===== src/rtl/dvbc_pkg.sv =====
// Shared constants, state type and the 8-step PRBS helper for the DVB-C
// energy-dispersal randomizer.
package dvbc_pkg;

    localparam logic [7:0]  SYNC_BYTE     = 8'h47;
    localparam logic [7:0]  INV_SYNC_BYTE = 8'hB8;
    // Bit 0 holds register stage 1, bit 14 holds stage 15.
    localparam logic [14:0] PRBS_INIT     = 15'b000000010101001;
    localparam int          PACK_LEN      = 204;
    localparam int          DATA_LEN      = 188;
    localparam int          GROUP_LEN     = 8;

    typedef enum logic {SEARCH, LOCKED} state_t;

    typedef struct packed {
        logic [14:0] nextState;
        logic [7:0]  outByte;
    } prbsStep_t;

    // Eight steps of 1+x^14+x^15; the first feedback bit lands in the byte MSB.
    function automatic prbsStep_t prbsStep8(input logic [14:0] cur);
        prbsStep_t  res;
        logic [14:0] s;
        logic        fb;
        s = cur;
        res.outByte = '0;
        for (int i = 0; i < 8; i++) begin
            fb = s[13] ^ s[14];
            s = {s[13:0], fb};
            res.outByte = {res.outByte[6:0], fb};
        end
        res.nextState = s;
        return res;
    endfunction

endpackage


===== src/rtl/dvbc_prbs15.sv =====
// 15-stage PRBS register producing one scrambling byte per advance.
module dvbc_prbs15 (
    input  logic       iClk,
    input  logic       iRst,
    input  logic       iLoad,
    input  logic       iAdvance,
    output logic [7:0] oPrbsByte
);
    import dvbc_pkg::*;

    logic [14:0] prbsReg;
    prbsStep_t   stepNow;

    assign stepNow   = prbsStep8(prbsReg);
    assign oPrbsByte = stepNow.outByte;

    always_ff @(posedge iClk) begin
        if (iRst) begin
            prbsReg <= PRBS_INIT;
        end else if (iLoad) begin
            prbsReg <= PRBS_INIT;
        end else if (iAdvance) begin
            prbsReg <= stepNow.nextState;
        end
    end

endmodule


===== src/rtl/energy_dispersal.sv =====
// DVB-C energy-dispersal randomizer: frame alignment, 8-packet grouping,
// sync inversion and PRBS scrambling of TS payload bytes.
module energy_dispersal #(
    parameter int PACK_LEN  = dvbc_pkg::PACK_LEN,
    parameter int DATA_LEN  = dvbc_pkg::DATA_LEN,
    parameter int GROUP_LEN = dvbc_pkg::GROUP_LEN
) (
    input  logic       iClk,
    input  logic       iRst,
    input  logic [7:0] iData,
    input  logic       iPSync,
    input  logic       iValid,
    input  logic       iBypass,
    output logic [7:0] oData,
    output logic       oPSync,
    output logic       oValid,
    output logic       oGroupStart,
    output logic       oLocked,
    output logic       oSyncErr
);
    import dvbc_pkg::*;

    localparam int BYTE_W = $clog2(PACK_LEN);
    localparam int PKT_W  = (GROUP_LEN > 1) ? $clog2(GROUP_LEN) : 1;
    localparam logic [BYTE_W-1:0] BYTE_LAST = BYTE_W'(PACK_LEN - 1);
    localparam logic [BYTE_W-1:0] DATA_END  = BYTE_W'(DATA_LEN);
    localparam logic [PKT_W-1:0]  PKT_LAST  = PKT_W'(GROUP_LEN - 1);

    state_t            stateReg, stateNext;
    logic [BYTE_W-1:0] byteCntReg, byteCntNext;
    logic [PKT_W-1:0]  pktCntReg, pktCntNext;
    logic [7:0]        dataNext;
    logic [7:0]        prbsByte;
    logic              prbsLoad, prbsAdvance;
    logic              groupStartNext, syncErrNext;
    logic              atStart, restart;

    dvbc_prbs15 uPrbs (
        .iClk      (iClk),
        .iRst      (iRst),
        .iLoad     (prbsLoad),
        .iAdvance  (prbsAdvance),
        .oPrbsByte (prbsByte)
    );

    assign atStart = (byteCntReg == '0);
    assign oLocked = (stateReg == LOCKED);

    always_comb begin
        stateNext      = stateReg;
        byteCntNext    = byteCntReg;
        pktCntNext     = pktCntReg;
        dataNext       = iData;
        prbsLoad       = 1'b0;
        prbsAdvance    = 1'b0;
        groupStartNext = 1'b0;
        syncErrNext    = 1'b0;
        restart        = 1'b0;
        if (iValid) begin
            case (stateReg)
                SEARCH: restart = iPSync;
                LOCKED: begin
                    if (iPSync != atStart) begin
                        // A stray sync realigns; a missing sync loses lock.
                        syncErrNext = 1'b1;
                        if (iPSync) begin
                            restart = 1'b1;
                        end else begin
                            stateNext   = SEARCH;
                            byteCntNext = '0;
                            pktCntNext  = '0;
                        end
                    end else if (atStart && pktCntReg == '0) begin
                        restart = 1'b1;
                    end else begin
                        // Non-inverted sync bytes still consume one PRBS byte.
                        if (atStart) begin
                            prbsAdvance = 1'b1;
                        end else if (byteCntReg < DATA_END) begin
                            dataNext    = iData ^ prbsByte;
                            prbsAdvance = 1'b1;
                        end
                        if (byteCntReg == BYTE_LAST) begin
                            byteCntNext = '0;
                            pktCntNext  = (pktCntReg == PKT_LAST) ? '0 : pktCntReg + 1'b1;
                        end else begin
                            byteCntNext = byteCntReg + 1'b1;
                        end
                    end
                end
                default: ;
            endcase
            if (restart) begin
                stateNext      = LOCKED;
                byteCntNext    = BYTE_W'(1);
                pktCntNext     = '0;
                prbsLoad       = 1'b1;
                groupStartNext = 1'b1;
                dataNext       = ~iData;
            end
            if (iBypass) begin
                dataNext = iData;
            end
        end
    end

    always_ff @(posedge iClk) begin
        if (iRst) begin
            stateReg    <= SEARCH;
            byteCntReg  <= '0;
            pktCntReg   <= '0;
            oData       <= '0;
            oPSync      <= 1'b0;
            oValid      <= 1'b0;
            oGroupStart <= 1'b0;
            oSyncErr    <= 1'b0;
        end else begin
            stateReg    <= stateNext;
            byteCntReg  <= byteCntNext;
            pktCntReg   <= pktCntNext;
            oPSync      <= iPSync;
            oValid      <= iValid;
            oGroupStart <= groupStartNext;
            oSyncErr    <= syncErrNext;
            if (iValid) begin
                oData <= dataNext;
            end
        end
    end

endmodule


===== config.mk =====
export PLATFORM = ihp-sg13g2
export DESIGN_NAME = energy_dispersal
export DESIGN_NICKNAME = d
export VERILOG_FILES = /design/src/rtl/dvbc_pkg.sv /design/src/rtl/dvbc_prbs15.sv /design/src/rtl/energy_dispersal.sv
export SDC_FILE = /design/constraint.sdc
export NUM_CORES = 1
export LEC_CHECK = 0
export BUFFER_PORTS_ARGS = -buffer_cell sg13g2_buf_2
export CAP_MARGIN = 30
export CORE_UTILIZATION = 56
export DETAILED_ROUTE_END_ITERATION = 10
export GPL_ROUTABILITY_DRIVEN = 1
export PLACE_DENSITY = 0.78
export SLEW_MARGIN = 10
export SYNTH_ARGS = -nofsm -noshare
export SYNTH_HDL_FRONTEND = slang
export SYNTH_SLANG_ARGS = --single-unit

===== constraint.sdc =====
create_clock -name iClk -period 2.6 [get_ports iClk]
set_input_delay 0.52 -clock iClk [delete_from_list [all_inputs] [get_ports iClk]]
set_output_delay 0.52 -clock iClk [all_outputs]
set_load 0.02 [all_outputs]

===== ihp-sg13g2_excerpts/config.mk =====
# From ihp-sg13g2/config.mk (excerpt)
# The design's config.mk overrides what is set with ?=.
export DONT_USE_CELLS += \
sg13g2_lgcp_1 \
sg13g2_sighold \
sg13g2_slgcp_1 \
sg13g2_dfrbp_2
export IO_PLACER_V ?= Metal2
export IO_PLACER_H ?= Metal3
export MIN_ROUTING_LAYER    ?= Metal2
export MAX_ROUTING_LAYER    ?= Metal5

===== ihp-sg13g2_excerpts/tech.lef =====
# From ihp-sg13g2/lef/sg13g2_tech.lef (excerpt)
LAYER Metal2
  TYPE ROUTING ;
  DIRECTION VERTICAL ;
  PITCH 0.48 ;
  WIDTH 0.20 ;
END Metal2
LAYER Metal3
  TYPE ROUTING ;
  DIRECTION HORIZONTAL ;
  PITCH 0.42 ;
  WIDTH 0.20 ;
END Metal3
LAYER Metal4
  TYPE ROUTING ;
  DIRECTION VERTICAL ;
  PITCH 0.48 ;
  WIDTH 0.20 ;
END Metal4
LAYER Metal5
  TYPE ROUTING ;
  DIRECTION HORIZONTAL ;
  PITCH 0.42 ;
  WIDTH 0.20 ;
END Metal5
# From ihp-sg13g2/lef/sg13g2_stdcell.lef (excerpt)
SITE CoreSite
  CLASS CORE ;
  SIZE 0.48 BY 3.78 ;
END CoreSite

===== ihp-sg13g2_excerpts/setRC.tcl =====
# From ihp-sg13g2/setRC.tcl (excerpt)
# Resistance in kohm and capacitance in pF, per um of wire. Final timing uses extracted values instead.
set_layer_rc -layer Metal2 -resistance 2.53519E-03 -capacitance 1.69121E-04
set_layer_rc -layer Metal3 -resistance 1.54329E-03 -capacitance 1.82832E-04
set_layer_rc -layer Metal4 -resistance 6.31424E-04 -capacitance 1.66454E-04
set_layer_rc -layer Metal5 -resistance 6.84051E-04 -capacitance 8.57431E-05
set_wire_rc -signal -resistance 2.07259E-03 -capacitance 1.73072E-04
set_wire_rc -clock -resistance 2.48603E-03 -capacitance 1.44812E-04

===== ihp-sg13g2_excerpts/cells.lib =====
/* An excerpt, not the whole library; the values are those that the flow read. Cells: for some kinds
   of gate, the type with the most instances after synthesis of the first run. It also covers part
   of the worst setup path after layout of the first run. Delay tables are given for some arcs of
   that path, cut to the rows and columns near its slews and loads. Other cells, attributes and
   tables are omitted. */
/* ihp-sg13g2/lib/sg13g2_stdcell_typ_1p20V_25C.lib */
library (sg13g2_stdcell_typ_1p20V_25C) {
  delay_model : table_lookup;
  capacitive_load_unit (1,pf);
  leakage_power_unit : "1pW";
  time_unit : "1ns";
  voltage_unit : "1V";
  nom_temperature : 25;
  nom_voltage : 1.2;
  operating_conditions (sg13g2_stdcell_typ_1p20V_25C) {
    process : 1;
    temperature : 25;
    voltage : 1.2;
  }
  lu_table_template (TIMING_DELAY_7x7ds1) {
    variable_1 : input_net_transition;
    variable_2 : total_output_net_capacitance;
  }
  cell (sg13g2_buf_1) {
    area : 7.2576;
    pin (X) {
      direction : "output";
      function : "A";
      timing () {
        related_pin : "A";
        timing_sense : positive_unate;
        timing_type : combinational;
        cell_rise (TIMING_DELAY_7x7ds1) {
          index_1 ("0.0186, 0.0966, 0.174");
          index_2 ("0.0234, 0.039");
          values ( \
            "0.115315, 0.158891", \
            "0.149228, 0.192875", \
            "0.170779, 0.214343" \
          );
        }
      }
    }
    pin (A) {
      direction : "input";
      capacitance : 0.00226339;
    }
  }
  cell (sg13g2_dfrbpq_1) {
    area : 48.9888;
    cell_leakage_power : 510.516;
    pin (Q) {
      direction : "output";
      function : "IQ";
      timing () {
        related_pin : "CLK";
        timing_sense : non_unate;
        timing_type : rising_edge;
        cell_fall (TIMING_DELAY_7x7ds1) {
          index_1 ("0.0186, 0.0966");
          index_2 ("0.001, 0.0234, 0.039");
          values ( \
            "0.154285, 0.209118, 0.243731", \
            "0.191894, 0.246853, 0.281603" \
          );
        }
      }
    }
    pin (CLK) {
      direction : "input";
      capacitance : 0.00276968;
    }
    pin (D) {
      direction : "input";
      capacitance : 0.00141962;
    }
    pin (RESET_B) {
      direction : "input";
      capacitance : 0.00508666;
    }
    ff (IQ,IQN) {
      clear : "RESET_B'";
      clocked_on : "CLK";
      next_state : "D";
    }
  }
  cell (sg13g2_nand2_1) {
    area : 7.2576;
    cell_leakage_power : 81.2456;
    pin (Y) {
      direction : "output";
      function : "!(A*B)";
      timing () {
        related_pin : "B";
        timing_sense : negative_unate;
        timing_type : combinational;
        cell_fall (TIMING_DELAY_7x7ds1) {
          index_1 ("0.0186, 0.0966, 0.174, 0.3294");
          index_2 ("0.001, 0.0234");
          values ( \
            "0.0350609, 0.128175", \
            "0.0596944, 0.16506", \
            "0.0739712, 0.196359", \
            "0.0923331, 0.247586" \
          );
        }
      }
    }
    pin (A) {
      direction : "input";
      capacitance : 0.00288593;
    }
    pin (B) {
      direction : "input";
      capacitance : 0.00297812;
    }
  }
  cell (sg13g2_nor4_2) {
    area : 21.7728;
    pin (Y) {
      direction : "output";
      function : "!(A+B+C+D)";
      timing () {
        related_pin : "A";
        timing_sense : negative_unate;
        timing_type : combinational;
        cell_rise (TIMING_DELAY_7x7ds1) {
          index_1 ("0.0186, 0.0966, 0.174, 0.3294");
          index_2 ("0.001, 0.0468, 0.078");
          values ( \
            "0.111204, 0.386114, 0.570494", \
            "0.13666, 0.41212, 0.597162", \
            "0.153314, 0.431654, 0.616906", \
            "0.175937, 0.465974, 0.651832" \
          );
        }
      }
    }
    pin (A) {
      direction : "input";
      capacitance : 0.00575888;
    }
    pin (B) {
      direction : "input";
      capacitance : 0.00571716;
    }
    pin (C) {
      direction : "input";
      capacitance : 0.00567206;
    }
    pin (D) {
      direction : "input";
      capacitance : 0.00553397;
    }
  }
  cell (sg13g2_o21ai_1) {
    area : 9.072;
    cell_leakage_power : 126.64;
    pin (Y) {
      direction : "output";
      function : "!((A1+A2)*B1)";
    }
    pin (A1) {
      direction : "input";
      capacitance : 0.00337155;
    }
    pin (A2) {
      direction : "input";
      capacitance : 0.0033406;
    }
    pin (B1) {
      direction : "input";
      capacitance : 0.00320963;
    }
  }
}

# [Cells and area after synthesis of the first run, for the excerpt's cell types]
[synth_cell_usage] cell_type="dfrbpq_1" n=39 total_area_um2=1910.6
[synth_cell_usage] cell_type="nand2_1" n=35 total_area_um2=254.0
[synth_cell_usage] cell_type="o21ai_1" n=31 total_area_um2=281.2
[synth_cell_usage] cell_type="buf_1" n=11 total_area_um2=79.8
[synth_cell_usage] cell_type="nor4_2" n=2 total_area_um2=43.5
[synth_cell_usage] cell_type="other types (25)" n=159 total_area_um2=1679.5
[synth_cell_usage] cell_type="total" n=277 total_area_um2=4248.6

# [Cell delays on the worst setup path of the routed design of the first run]
# Loads are pin plus wire capacitance. Wire resistance can move a delay away from a plain table lookup.
[layout_path_start] path_kind="reg-to-reg" launch_clock_arrival_ns=0.2249
[layout_path_arcs] cell_type="dfrbpq_1" arc="CLK to Q" edge_in_out="rise to fall" wire_delay_in_ns=0.0000 input_slew_ns=0.0388 load_pF=0.0368 arc_delay_ns=0.2481 t_out_ns=0.4730
[layout_path_arcs] cell_type="nor4_2" arc="A to Y" edge_in_out="fall to rise" wire_delay_in_ns=0.0007 input_slew_ns=0.1179 load_pF=0.0381 arc_delay_ns=0.3645 t_out_ns=0.8382
[layout_path_arcs] cell_type="nand4_1" arc="C to Y" edge_in_out="rise to fall" wire_delay_in_ns=0.0010 input_slew_ns=0.3666 load_pF=0.0304 arc_delay_ns=0.4268 t_out_ns=1.2659
[layout_path_arcs] cell_type="a21oi_2" arc="A1 to Y" edge_in_out="fall to rise" wire_delay_in_ns=0.0005 input_slew_ns=0.3722 load_pF=0.0153 arc_delay_ns=0.1594 t_out_ns=1.4258
[layout_path_arcs] cell_type="buf_1" arc="A to X" edge_in_out="rise to rise" wire_delay_in_ns=0.0002 input_slew_ns=0.1153 load_pF=0.0291 arc_delay_ns=0.1702 t_out_ns=1.5962
[layout_path_arcs] cell_type="buf_1" arc="A to X" edge_in_out="rise to rise" wire_delay_in_ns=0.0004 input_slew_ns=0.1248 load_pF=0.0352 arc_delay_ns=0.1898 t_out_ns=1.7864
[layout_path_arcs] cell_type="nand2_1" arc="B to Y" edge_in_out="rise to fall" wire_delay_in_ns=0.0004 input_slew_ns=0.1493 load_pF=0.0043 arc_delay_ns=0.0868 t_out_ns=1.8736
[layout_path_arcs] cell_type="o21ai_1" arc="A2 to Y" edge_in_out="fall to rise" wire_delay_in_ns=0.0000 input_slew_ns=0.0506 load_pF=0.0029 arc_delay_ns=0.0839 t_out_ns=1.9575
[layout_capture] arrival_time_ns=1.9575 t_required_ns=2.7005 setup_slack_ns=0.7429

==> metrics.md, run 1 <==
| Metric | Value |
|---|---|
| Pin count of the biggest net entering global routing | 9 |
| FP Rows | 22 |
| Startpoint Class | flip-flop |
| Initial DRT Pass Iterations | 4 |
| Power Density | 243 nW/um^2 |
| Worst IR Drop VDD | 0.00202 V |
| First-pass GRT wire length | 12800 um |
| Fillers | 368 |
| Yosys top cell area share | 45.0% |
| DRT Metal2 WL | 3920 um |
| Int Pwr | 0.000983 W |
| CP Max Fanout | 8 |
| Longest Clk Path Bufs | 2 |
| Hold wc startpoint | uPrbs.prbsReg[3] |
| Vias in the first global route | 2246 |
| Reg-to-reg critical path startpoint | byteCntReg[0] |
| Share of layout cells above drive strength 1 | 10.5% |
| Clock buffer count from CTS | 9 |
| Area of the multi-input gates | 2150 um^2 |
| Crit. End Element | flip-flop |
| WL final | 7690 um |
| Synthesis-stage register bit count | 39 |
| Clock root buffer master | buf_4 |
| H-tree lvl count | 3 |
| WS Path Type | flip-flop to flip-flop |
| Core Area | 7190 um^2 |
| Remaining global-route overflow | 0 |
| Combinational cell fraction of total power | 8.3% |
| Worst Path Arrival | 1960 ps |
| RD Place Congestion | 0.453 |
| Post-synth top cells | dfrbpq_1, nand2_1, o21ai_1, nand2b_1 |
| # hold bufs at CTS | 0 |
| Hold slack | 293 ps |
| ANT cells | 0 |
| Sequential area share after synthesis | 45.0% |
| Reg-to-reg slack, setup | 740 ps |
| Worst slew pin tran | 372 ps |
| Metal4 WL | 295 um |
| Count of final hold-check violations | 0 |
| Synth area leaders | dfrbpq_1, o21ai_1, nand2_1, a22oi_1, a221oi_1 |
| Seq. cell area | 1910 um^2 |
| Final instance area | 4880 um^2 |
| Hold Path End | uPrbs.prbsReg[11] |
| Reg power frac | 69.8% |
| Unrepaired setup endpoints after global routing | false |
| Max-fanout violation count | 0 |
| Avg Cell Area, Syn | 15.3 um^2 |
| Max-cap viol count | 0 |
| Final setup violating endpoints | 0 |
| IO buf count | 25 |
| Hold Path Stages | 2 |
| Yosys cell types | 30 |
| FF-to-FF path depth | 7 |
| Dominant synthesized flop cell | dfrbpq_1 |
| Max Fclk | 0.538 GHz |
| Switch share | 17.0% |
| Leak Pwr | 163 nW |
| Post-Route Utilization | 67.9% |
| DR vias | 2185 |
| Drt initial violations | 114 |
| Status | completed |
| DP Area | 4740 um^2 |
| TNS Setup | 0 ps |
| Full die area | 14900 um^2 |
| YS warnings | 1 |
| Clk pwr share | 22.0% |
| Crit. Startpoint | byteCntReg[0] |
| Post-CTS Setup Repair Bufs | 0 |
| Gr usage total | 7.76% |
| Via/cell ratio | 6.21 |
| Hold Path Class | flip-flop to flip-flop |
| Die width | 122 um |
| Area leader, netlist | dfrbpq_1 |
| Ports | 26 |
| Drt drc | 0 |
| CTS tree | built |
| Starting density of the core | 59.1% |
| Cell with the most instances after synthesis | dfrbpq_1 |
| CTS sink cnt | 39 |
| Critical R2R Capture | uPrbs.prbsReg[6] |
| Post-DP HPWL | 6000 um |
| Antenna Nets Post-Route | 0 |
| Mapped Cells | 277 |
| Psw | 0.000202 W |
| Clock Skews | 2.81 ps |
| Fin. max-slew vios | 0 |
| WL/cell | 21.9 um |
| Antenna violations before repair | 0 |
| Area grow syn2layout | 14.9% |
| CTS resizes | 0 |
| Slew HR | 85.2% |
| Max layer used | Metal4 |
| Routed wl Metal3 | 3480 um |
| Final net count | 366 |
| Die height | 122 um |
| Crit path required time | 2700 ps |
| CTS clock-pin slew for the worst setup and hold paths | 40 ps |
| Minimum clock period after layout | 1860 ps |
| Tap cells | 0 |
| Clock Latency Late Sink | 230 ps |
| Post-Syn Area | 4250 um^2 |
| Crit share post-route | 71.4% |
==> cell usage in the layout, fill, tap and decap left out <==
master / instances
a22oi_1: 18
and3_1: 7
a21o_1: 2
buf_1: 19
nand3_1: 7
and2_1: 5
nand3b_1: 2
mux2_1: 9
dfrbpq_1: 39
nor3_1: 5
nor4_1: 3
a221oi_1: 13
nand2_1: 35
tiehi: 39
buf_4: 9
xor2_1: 1
nor4_2: 2
xnor2_1: 3
inv_1: 8
buf_2: 25
nor2_1: 18
nand4_1: 6
or2_1: 9
o21ai_1: 31
nor2b_1: 3
or3_1: 2
and4_1: 2
nand2b_1: 20
a21oi_2: 1
a21oi_1: 9
==> worst max-delay path: stages (launching register included) <==
cell      delay, ps
dfrbpq_1        250
nor4_2          360
nand4_1         430
a21oi_2         160
buf_1           170
buf_1           190
nand2_1          90
o21ai_1          80
==> metrics by stage <==
stage,cells,setup WS [ps],power (W)
floorplan,315,1180,0.000898
global placement,342,844,0.000929
detailed placement,342,766,0.000932
CTS,352,772,0.00119
global route,352,577,0.00123
finish,352,743,0.00118
==> cell families (layout without fill, tap and decap cells) <==
group           count (synthesis)  after routing  synth area share (%)
compound gates                 74             74                  18.5
flops                          39             39                  45.0
other cells                     1             39                 0.171
mux                             9              9                  3.84
xor+xnor                        4              4                  1.37
buf+inv                        24             61                  4.31
simple gates                  126            126                  26.8
==> layer usage <==
| layer | GRT usage [%] | vias to the layer above |
|---|---|---|
| Metal2 | 19.5 | 994 |
| Metal1 | - | 1135 |
| Metal3 | 12.3 | 56 |
| Metal5 | 0 | - |
| Metal4 | 0 | 0 |
==> flip-flops by register name, summed over array words and instances (netlist names) <==
name,cells
uPrbs.prbsReg,15
byteCntReg,8
oData,8
pktCntReg,3
oGroupStart,1
oLocked,1
oPSync,1
oSyncErr,1
oValid,1
==> power by group through the flow <==
stage               combinational (W)  sequential, W  clock (W)
floorplan                   0.0000566       0.000842          0
finish                      0.0000979       0.000827   0.000260
CTS                         0.0000960       0.000827   0.000268
global placement            0.0000940       0.000835          0
detailed placement          0.0000956       0.000836          0
global route                 0.000109       0.000827   0.000293
==> worst max-delay path by stage <==
stage                         to  slack, ps  depth (start not counted)
6_report        uPrbs.prbsReg[6]        740                          7
5_1_grt        uPrbs.prbsReg[13]        580                          7
4_1_cts         uPrbs.prbsReg[6]        770                          7
3_5_place_dp    uPrbs.prbsReg[6]        770                          9
3_3_place_gp   uPrbs.prbsReg[14]        840                          9
2_1_floorplan       pktCntReg[1]       1180                          7
==> area by class of cell <==
type	count	share of cell area (%)
Clock buffer	9	2.68
Clock inverter	1	0.112
Inverter	7	0.781
Multi-Input combinational cell	213	44.0
Sequential cell	39	39.1
Tie cell	39	5.80
Timing Repair Buffer	44	7.47
No activity file was read; power rests on OpenSTA's default activity.
==> run 2, diff against run 1 <==
Clock period 2.6 ns to 1.9 ns, I/O delays scaled along.
==> run 2 against run 1 <==
- worst hold slack improved by 3.2 ps
- critical path depth is 1 lower
- cell area rose by 0.63%
- register-to-register slack lost 510 ps
- final cell count is 1.1% higher
- combinational power rose by 37%
- clock-buffer cell count stayed put
- die area did not move
- flip-flop and latch count unchanged
- sequential power grew 37%
- critical path type unchanged
- critical endpoint is now uPrbs.prbsReg[10]
==> metrics.md, run 2 (synthesized netlist as in run 1, its figures left out) <==
| Metric | Value |
|---|---|
| Crit path required time | 2000 ps |
| Vias in the first global route | 2178 |
| Crit share post-route | 87.7% |
| First-pass GRT wire length | 12400 um |
| Commonest non-fill, non-tap cells in the layout | dfrbpq_1, tiehi, nand2_1, o21ai_1, buf_2 |
| Worst slew pin tran | 408 ps |
| RD Place Congestion | 0.457 |
| Longest Clk Path Bufs | 2 |
| Status | completed |
| Biggest regs | uPrbs.prbsReg (15), byteCntReg (8), oData (8) |
| Worst IR Drop VDD | 0.00241 V |
| CTS tree | built |
| CTS sink cnt | 39 |
| Area grow syn2layout | 15.6% |
| Critical Path Slowest Stage Cell | a221oi_1 |
| Drt initial violations | 81 |
| Count of final hold-check violations | 0 |
| Worst Path Arrival | 1770 ps |
| CP Cell Sequence | nor4_2 -> nand4_1 -> a221oi_1 -> buf_1 -> nand3_1 -> o21ai_1 |
| Max-fanout violation count | 0 |
| Final setup violating endpoints | 0 |
| IO buf count | 25 |
| WS Path Type | flip-flop to flip-flop |
| Die height | 122 um |
| Leak Pwr | 163 nW |
| # hold bufs at CTS | 0 |
| Clock Latency Late Sink | 240 ps |
| Crit. End Element | flip-flop |
| Power Density | 331 nW/um^2 |
| Metal4 WL | 117 um |
| CTS resizes | 0 |
| Via/cell ratio | 6.01 |
| Fin. max-slew vios | 0 |
| Minimum clock period after layout | 1670 ps |
| Drt drc | 0 |
| Post-DP HPWL | 5760 um |
| WL final | 7470 um |
| Max-cap viol count | 0 |
| CP max stage delay | 390 ps |
| Crit. Startpoint | byteCntReg[0] |
| Core Area | 7190 um^2 |
| Clock Skews | 10.1 ps |
| Cells after DPL | 346 |
| Full die area | 14900 um^2 |
| Reg-to-reg critical path startpoint | byteCntReg[0] |
| WL/cell | 21.0 um |
| Max Fclk | 0.600 GHz |
| Die width | 122 um |
| Post-Route Utilization | 68.4% |
| Slew HR | 83.7% |
| Ports | 26 |
| Tap cells | 0 |
| Fillers | 368 |
| Remaining global-route overflow | 0 |
| Hold Path Class | flip-flop to flip-flop |
| Unrepaired setup endpoints after global routing | false |
| FP Rows | 22 |
| Max reg flops | 15 |
| Clock root buffer master | buf_4 |
| Antenna violations before repair | 0 |
| Clock buffer count from CTS | 9 |
| CP Max Fanout | 8 |
| Hold wc startpoint | uPrbs.prbsReg[4] |
| Largest Register | uPrbs.prbsReg |
| Starting density of the core | 59.1% |
| Post-CTS Setup Repair Bufs | 0 |
| Share of layout cells above drive strength 1 | 10.7% |
| Non-Filler Instances | 356 |
| Gr usage total | 7.52% |
| ANT cells | 0 |
| Routed wl Metal3 | 3630 um |
| Pin count of the biggest net entering global routing | 9 |
| H-tree lvl count | 3 |
| Startpoint Class | flip-flop |
| TNS Setup | 0 ps |
| Initial DRT Pass Iterations | 5 |
| DR vias | 2139 |
| Final net count | 370 |
| CTS clock-pin slew for the worst setup and hold paths | 40 ps |
| Antenna Nets Post-Route | 0 |
| DRT Metal2 WL | 3720 um |
## run 2: cell types whose count changed in the layout (fill, tap and decap cells not counted), sizes merged
cell | before | now
buf | 53 | 57
## run 2: worst paths after layout
path,endpoint,slack (ps),cells past startpoint
worst max-delay path,uPrbs.prbsReg[10],230,6
worst min-delay path,uPrbs.prbsReg[12],300,2
worst max register to register,uPrbs.prbsReg[10],230,6
worst min register to register,uPrbs.prbsReg[12],300,2
## run 2: metrics by stage
| stage | total power [W] | setup slack [ps] | hold WS, ps | instance area [um^2] |
|---|---|---|---|---|
| after floorplan | 0.00123 | 621 | 266 | 4530 |
| after global placement | 0.00127 | 357 | 270 | 4780 |
| after detailed placement | 0.00128 | 257 | 284 | 4780 |
| after CTS | 0.00164 | 234 | 295 | 4910 |
| after global routing | 0.00168 | 38.3 | 312 | 4910 |
| final | 0.00163 | 233 | 296 | 4910 |
## run 2: area by class of cell
cell class	instances	area (um^2)	area share [%]
flip-flops and latches	39	1910	38.9
tie cells	39	283	5.76
multi-input cells	213	2150	43.7
clock inverters	1	5.44	0.111
clock buffers	9	131	2.66
inverters	7	38.1	0.776
repair buffers	48	396	8.05
## run 2: where the power goes
part           switching, W  internal [W]  total [W]
Clock              0.000188      0.000175   0.000363
Sequential       0.00000884       0.00112    0.00113
Combinational     0.0000852     0.0000492   0.000134
Total              0.000282       0.00135    0.00163
## run 2: worst max-delay path: cells and delay by family, from the launching register on
family | cells | cell delay, ps
simple gates | 3 | 620
compound gates | 2 | 440
flops | 1 | 240
buf+inv | 1 | 240
## run 2: routing by layer
metal / up-vias / share of wire (%) / track usage (%)
Metal1: 1146 / - / -
Metal2: 960 / 50 / 18.4
Metal3: 33 / 49 / 12.4
Metal4: 0 / 1.6 / 0
Metal5: - / 0 / 0
==> run 3, diff against run 2 <==
Settings changed: CTS_BUF_LIST set to sg13g2_buf_2.
Clock period 1.9 ns to 1.7 ns, I/O delays scaled along.
==> run 3 against run 2 <==
- total power grew 4.4%
- core utilization shrank 0.10 points
- global-route usage shrank 0.26 points
- routed wire length shrank 0.16%
- setup slack lost 52 ps
- cell area shrank 0.15%
- flip-flop and latch count is the same
- critical path depth grew 1
- non-clock buffer count grew 6
- sequential power grew 12%
- largest cell class unchanged
==> metrics.md, run 3 (synthesized netlist as in run 1, its figures left out) <==
| Metric | Value |
|---|---|
| CTS sink cnt | 39 |
| Clock Skews | 9.49 ps |
| Minimum clock period after layout | 1520 ps |
| Fin. max-slew vios | 0 |
| Power Density | 347 nW/um^2 |
| WL/cell | 20.6 um |
| Final instance area | 4900 um^2 |
| Vias in the first global route | 2175 |
| Worst IR Drop VDD | 0.00291 V |
| Initial DRT Pass Iterations | 4 |
| CP Cell Sequence | nor4_2 -> nand4_1 -> a221oi_1 -> buf_1 -> buf_1 -> buf_1 -> o21ai_1 |
| Clock Latency Late Sink | 250 ps |
| Final net count | 376 |
| Antenna violations before repair | 0 |
| WL final | 7450 um |
| Post-DP HPWL | 5910 um |
| Pin count of the biggest net entering global routing | 9 |
| Tap cells | 0 |
| Gr usage total | 7.27% |
| Pre-CTS setup slack | 199 ps |
| Die height | 122 um |
| Share of layout cells above drive strength 1 | 10.2% |
| Clock root buffer master | buf_2 |
| Core Area | 7190 um^2 |
| Crit path top cell by count | buf_1 |
| CTS resizes | 0 |
| FP Rows | 22 |
| DR vias | 2143 |
| Antenna Nets Post-Route | 0 |
| Max Fclk | 0.659 GHz |
| TNS Setup | 0 ps |
| Crit path required time | 1820 ps |
| CP max stage delay | 250 ps |
| Count of final hold-check violations | 0 |
| RD Place Congestion | 0.485 |
| Ports | 26 |
| ANT cells | 0 |
| Remaining global-route overflow | 0 |
| Slew HR | 86.8% |
| IO buf count | 25 |
| WS Path Type | flip-flop to flip-flop |
| Final setup violating endpoints | 0 |
| CTS clock-pin slew for the worst setup and hold paths | 60 ps |
| Fillers | 389 |
| Max-cap viol count | 0 |
| Hold Path Class | input port to flip-flop |
| CTS tree | built |
| Area grow syn2layout | 15.4% |
| Startpoint Class | flip-flop |
| Critical Path Slowest Stage Cell | dfrbpq_1 |
| Post-CTS Setup Repair Bufs | 0 |
| Final worst slack | 182 ps |
| Leak Pwr | 158 nW |
| Worst slew pin tran | 331 ps |
| Crit. End Element | flip-flop |
| Longest Clk Path Bufs | 2 |
| DP Area | 4820 um^2 |
| Die width | 122 um |
| Worst Path Arrival | 1640 ps |
| H-tree lvl count | 3 |
| Clock buffer count from CTS | 9 |
| Crit share post-route | 89.3% |
| Biggest regs | uPrbs.prbsReg (15), byteCntReg (8), oData (8) |
| Max reg flops | 15 |
| Full die area | 14900 um^2 |
| Max-fanout violation count | 0 |
| Drt drc | 0 |
| Unrepaired setup endpoints after global routing | false |
| # hold bufs at CTS | 0 |
| Largest Register | uPrbs.prbsReg |
| Commonest non-fill, non-tap cells in the layout | dfrbpq_1, tiehi, nand2_1, buf_2, o21ai_1 |
| Via/cell ratio | 5.92 |
| CP Max Fanout | 8 |
| Starting density of the core | 59.1% |
| Drt initial violations | 109 |
| First-pass GRT wire length | 12200 um |
| Status | completed |
==> run 3: cell types whose count changed in the layout (fill, tap and decap cells not counted), sizes merged <==
cell | before | now
buf | 57 | 63
==> run 3: stage by stage <==
stage	total power, W	hold slack [ps]	util, %	std cells
global placement	0.00142	277	67.0	352
floorplan	0.00137	266	-	315
finish	0.00170	248	68.3	362
CTS	0.00171	236	68.3	362
detailed placement	0.00143	284	67.0	352
global route	0.00176	226	68.3	362
==> run 3: final cells by class <==
type	count	area, um^2	share of cell area, %
Tie cell	39	283	5.77
Clock buffer	9	81.6	1.66
Clock inverter	1	5.44	0.111
Timing Repair Buffer	54	437	8.92
Inverter	7	38.1	0.777
Multi-Input combinational cell	213	2150	43.8
Sequential cell	39	1910	39.0
==> run 3: worst max-delay path: cells and delay by family, from the launching register on <==
kind,cells,cell delay (ps)
AND/OR/NAND/NOR,2,410
flip-flops,1,250
buffers and inverters,3,490
AO/OA/AOI/OAI,2,250
==> run 3: worst paths after layout <==
path              cells after the start        startpoint  slack, ps                end
setup / recovery                      7     byteCntReg[0]        180   uPrbs.prbsReg[1]
hold / removal                        2              iRst        250       pktCntReg[0]
setup reg to reg                      7     byteCntReg[0]        180   uPrbs.prbsReg[1]
hold reg to reg                       2  uPrbs.prbsReg[3]        300  uPrbs.prbsReg[11]
==> run 3: power by group <==
part | switching [W] | internal (W)
registers | 0.00000984 | 0.00125
logic | 0.0000945 | 0.0000562
clock network | 0.000186 | 0.000106
==> run 3: routing by layer <==
layer / GRT usage [%] / vias up / wire length (um)
Metal5: 0 / - / 0
Metal4: 0 / 0 / 303
Metal3: 11.5 / 48 / 3480
Metal2: 18.3 / 937 / 3670
Metal1: - / 1158 / -
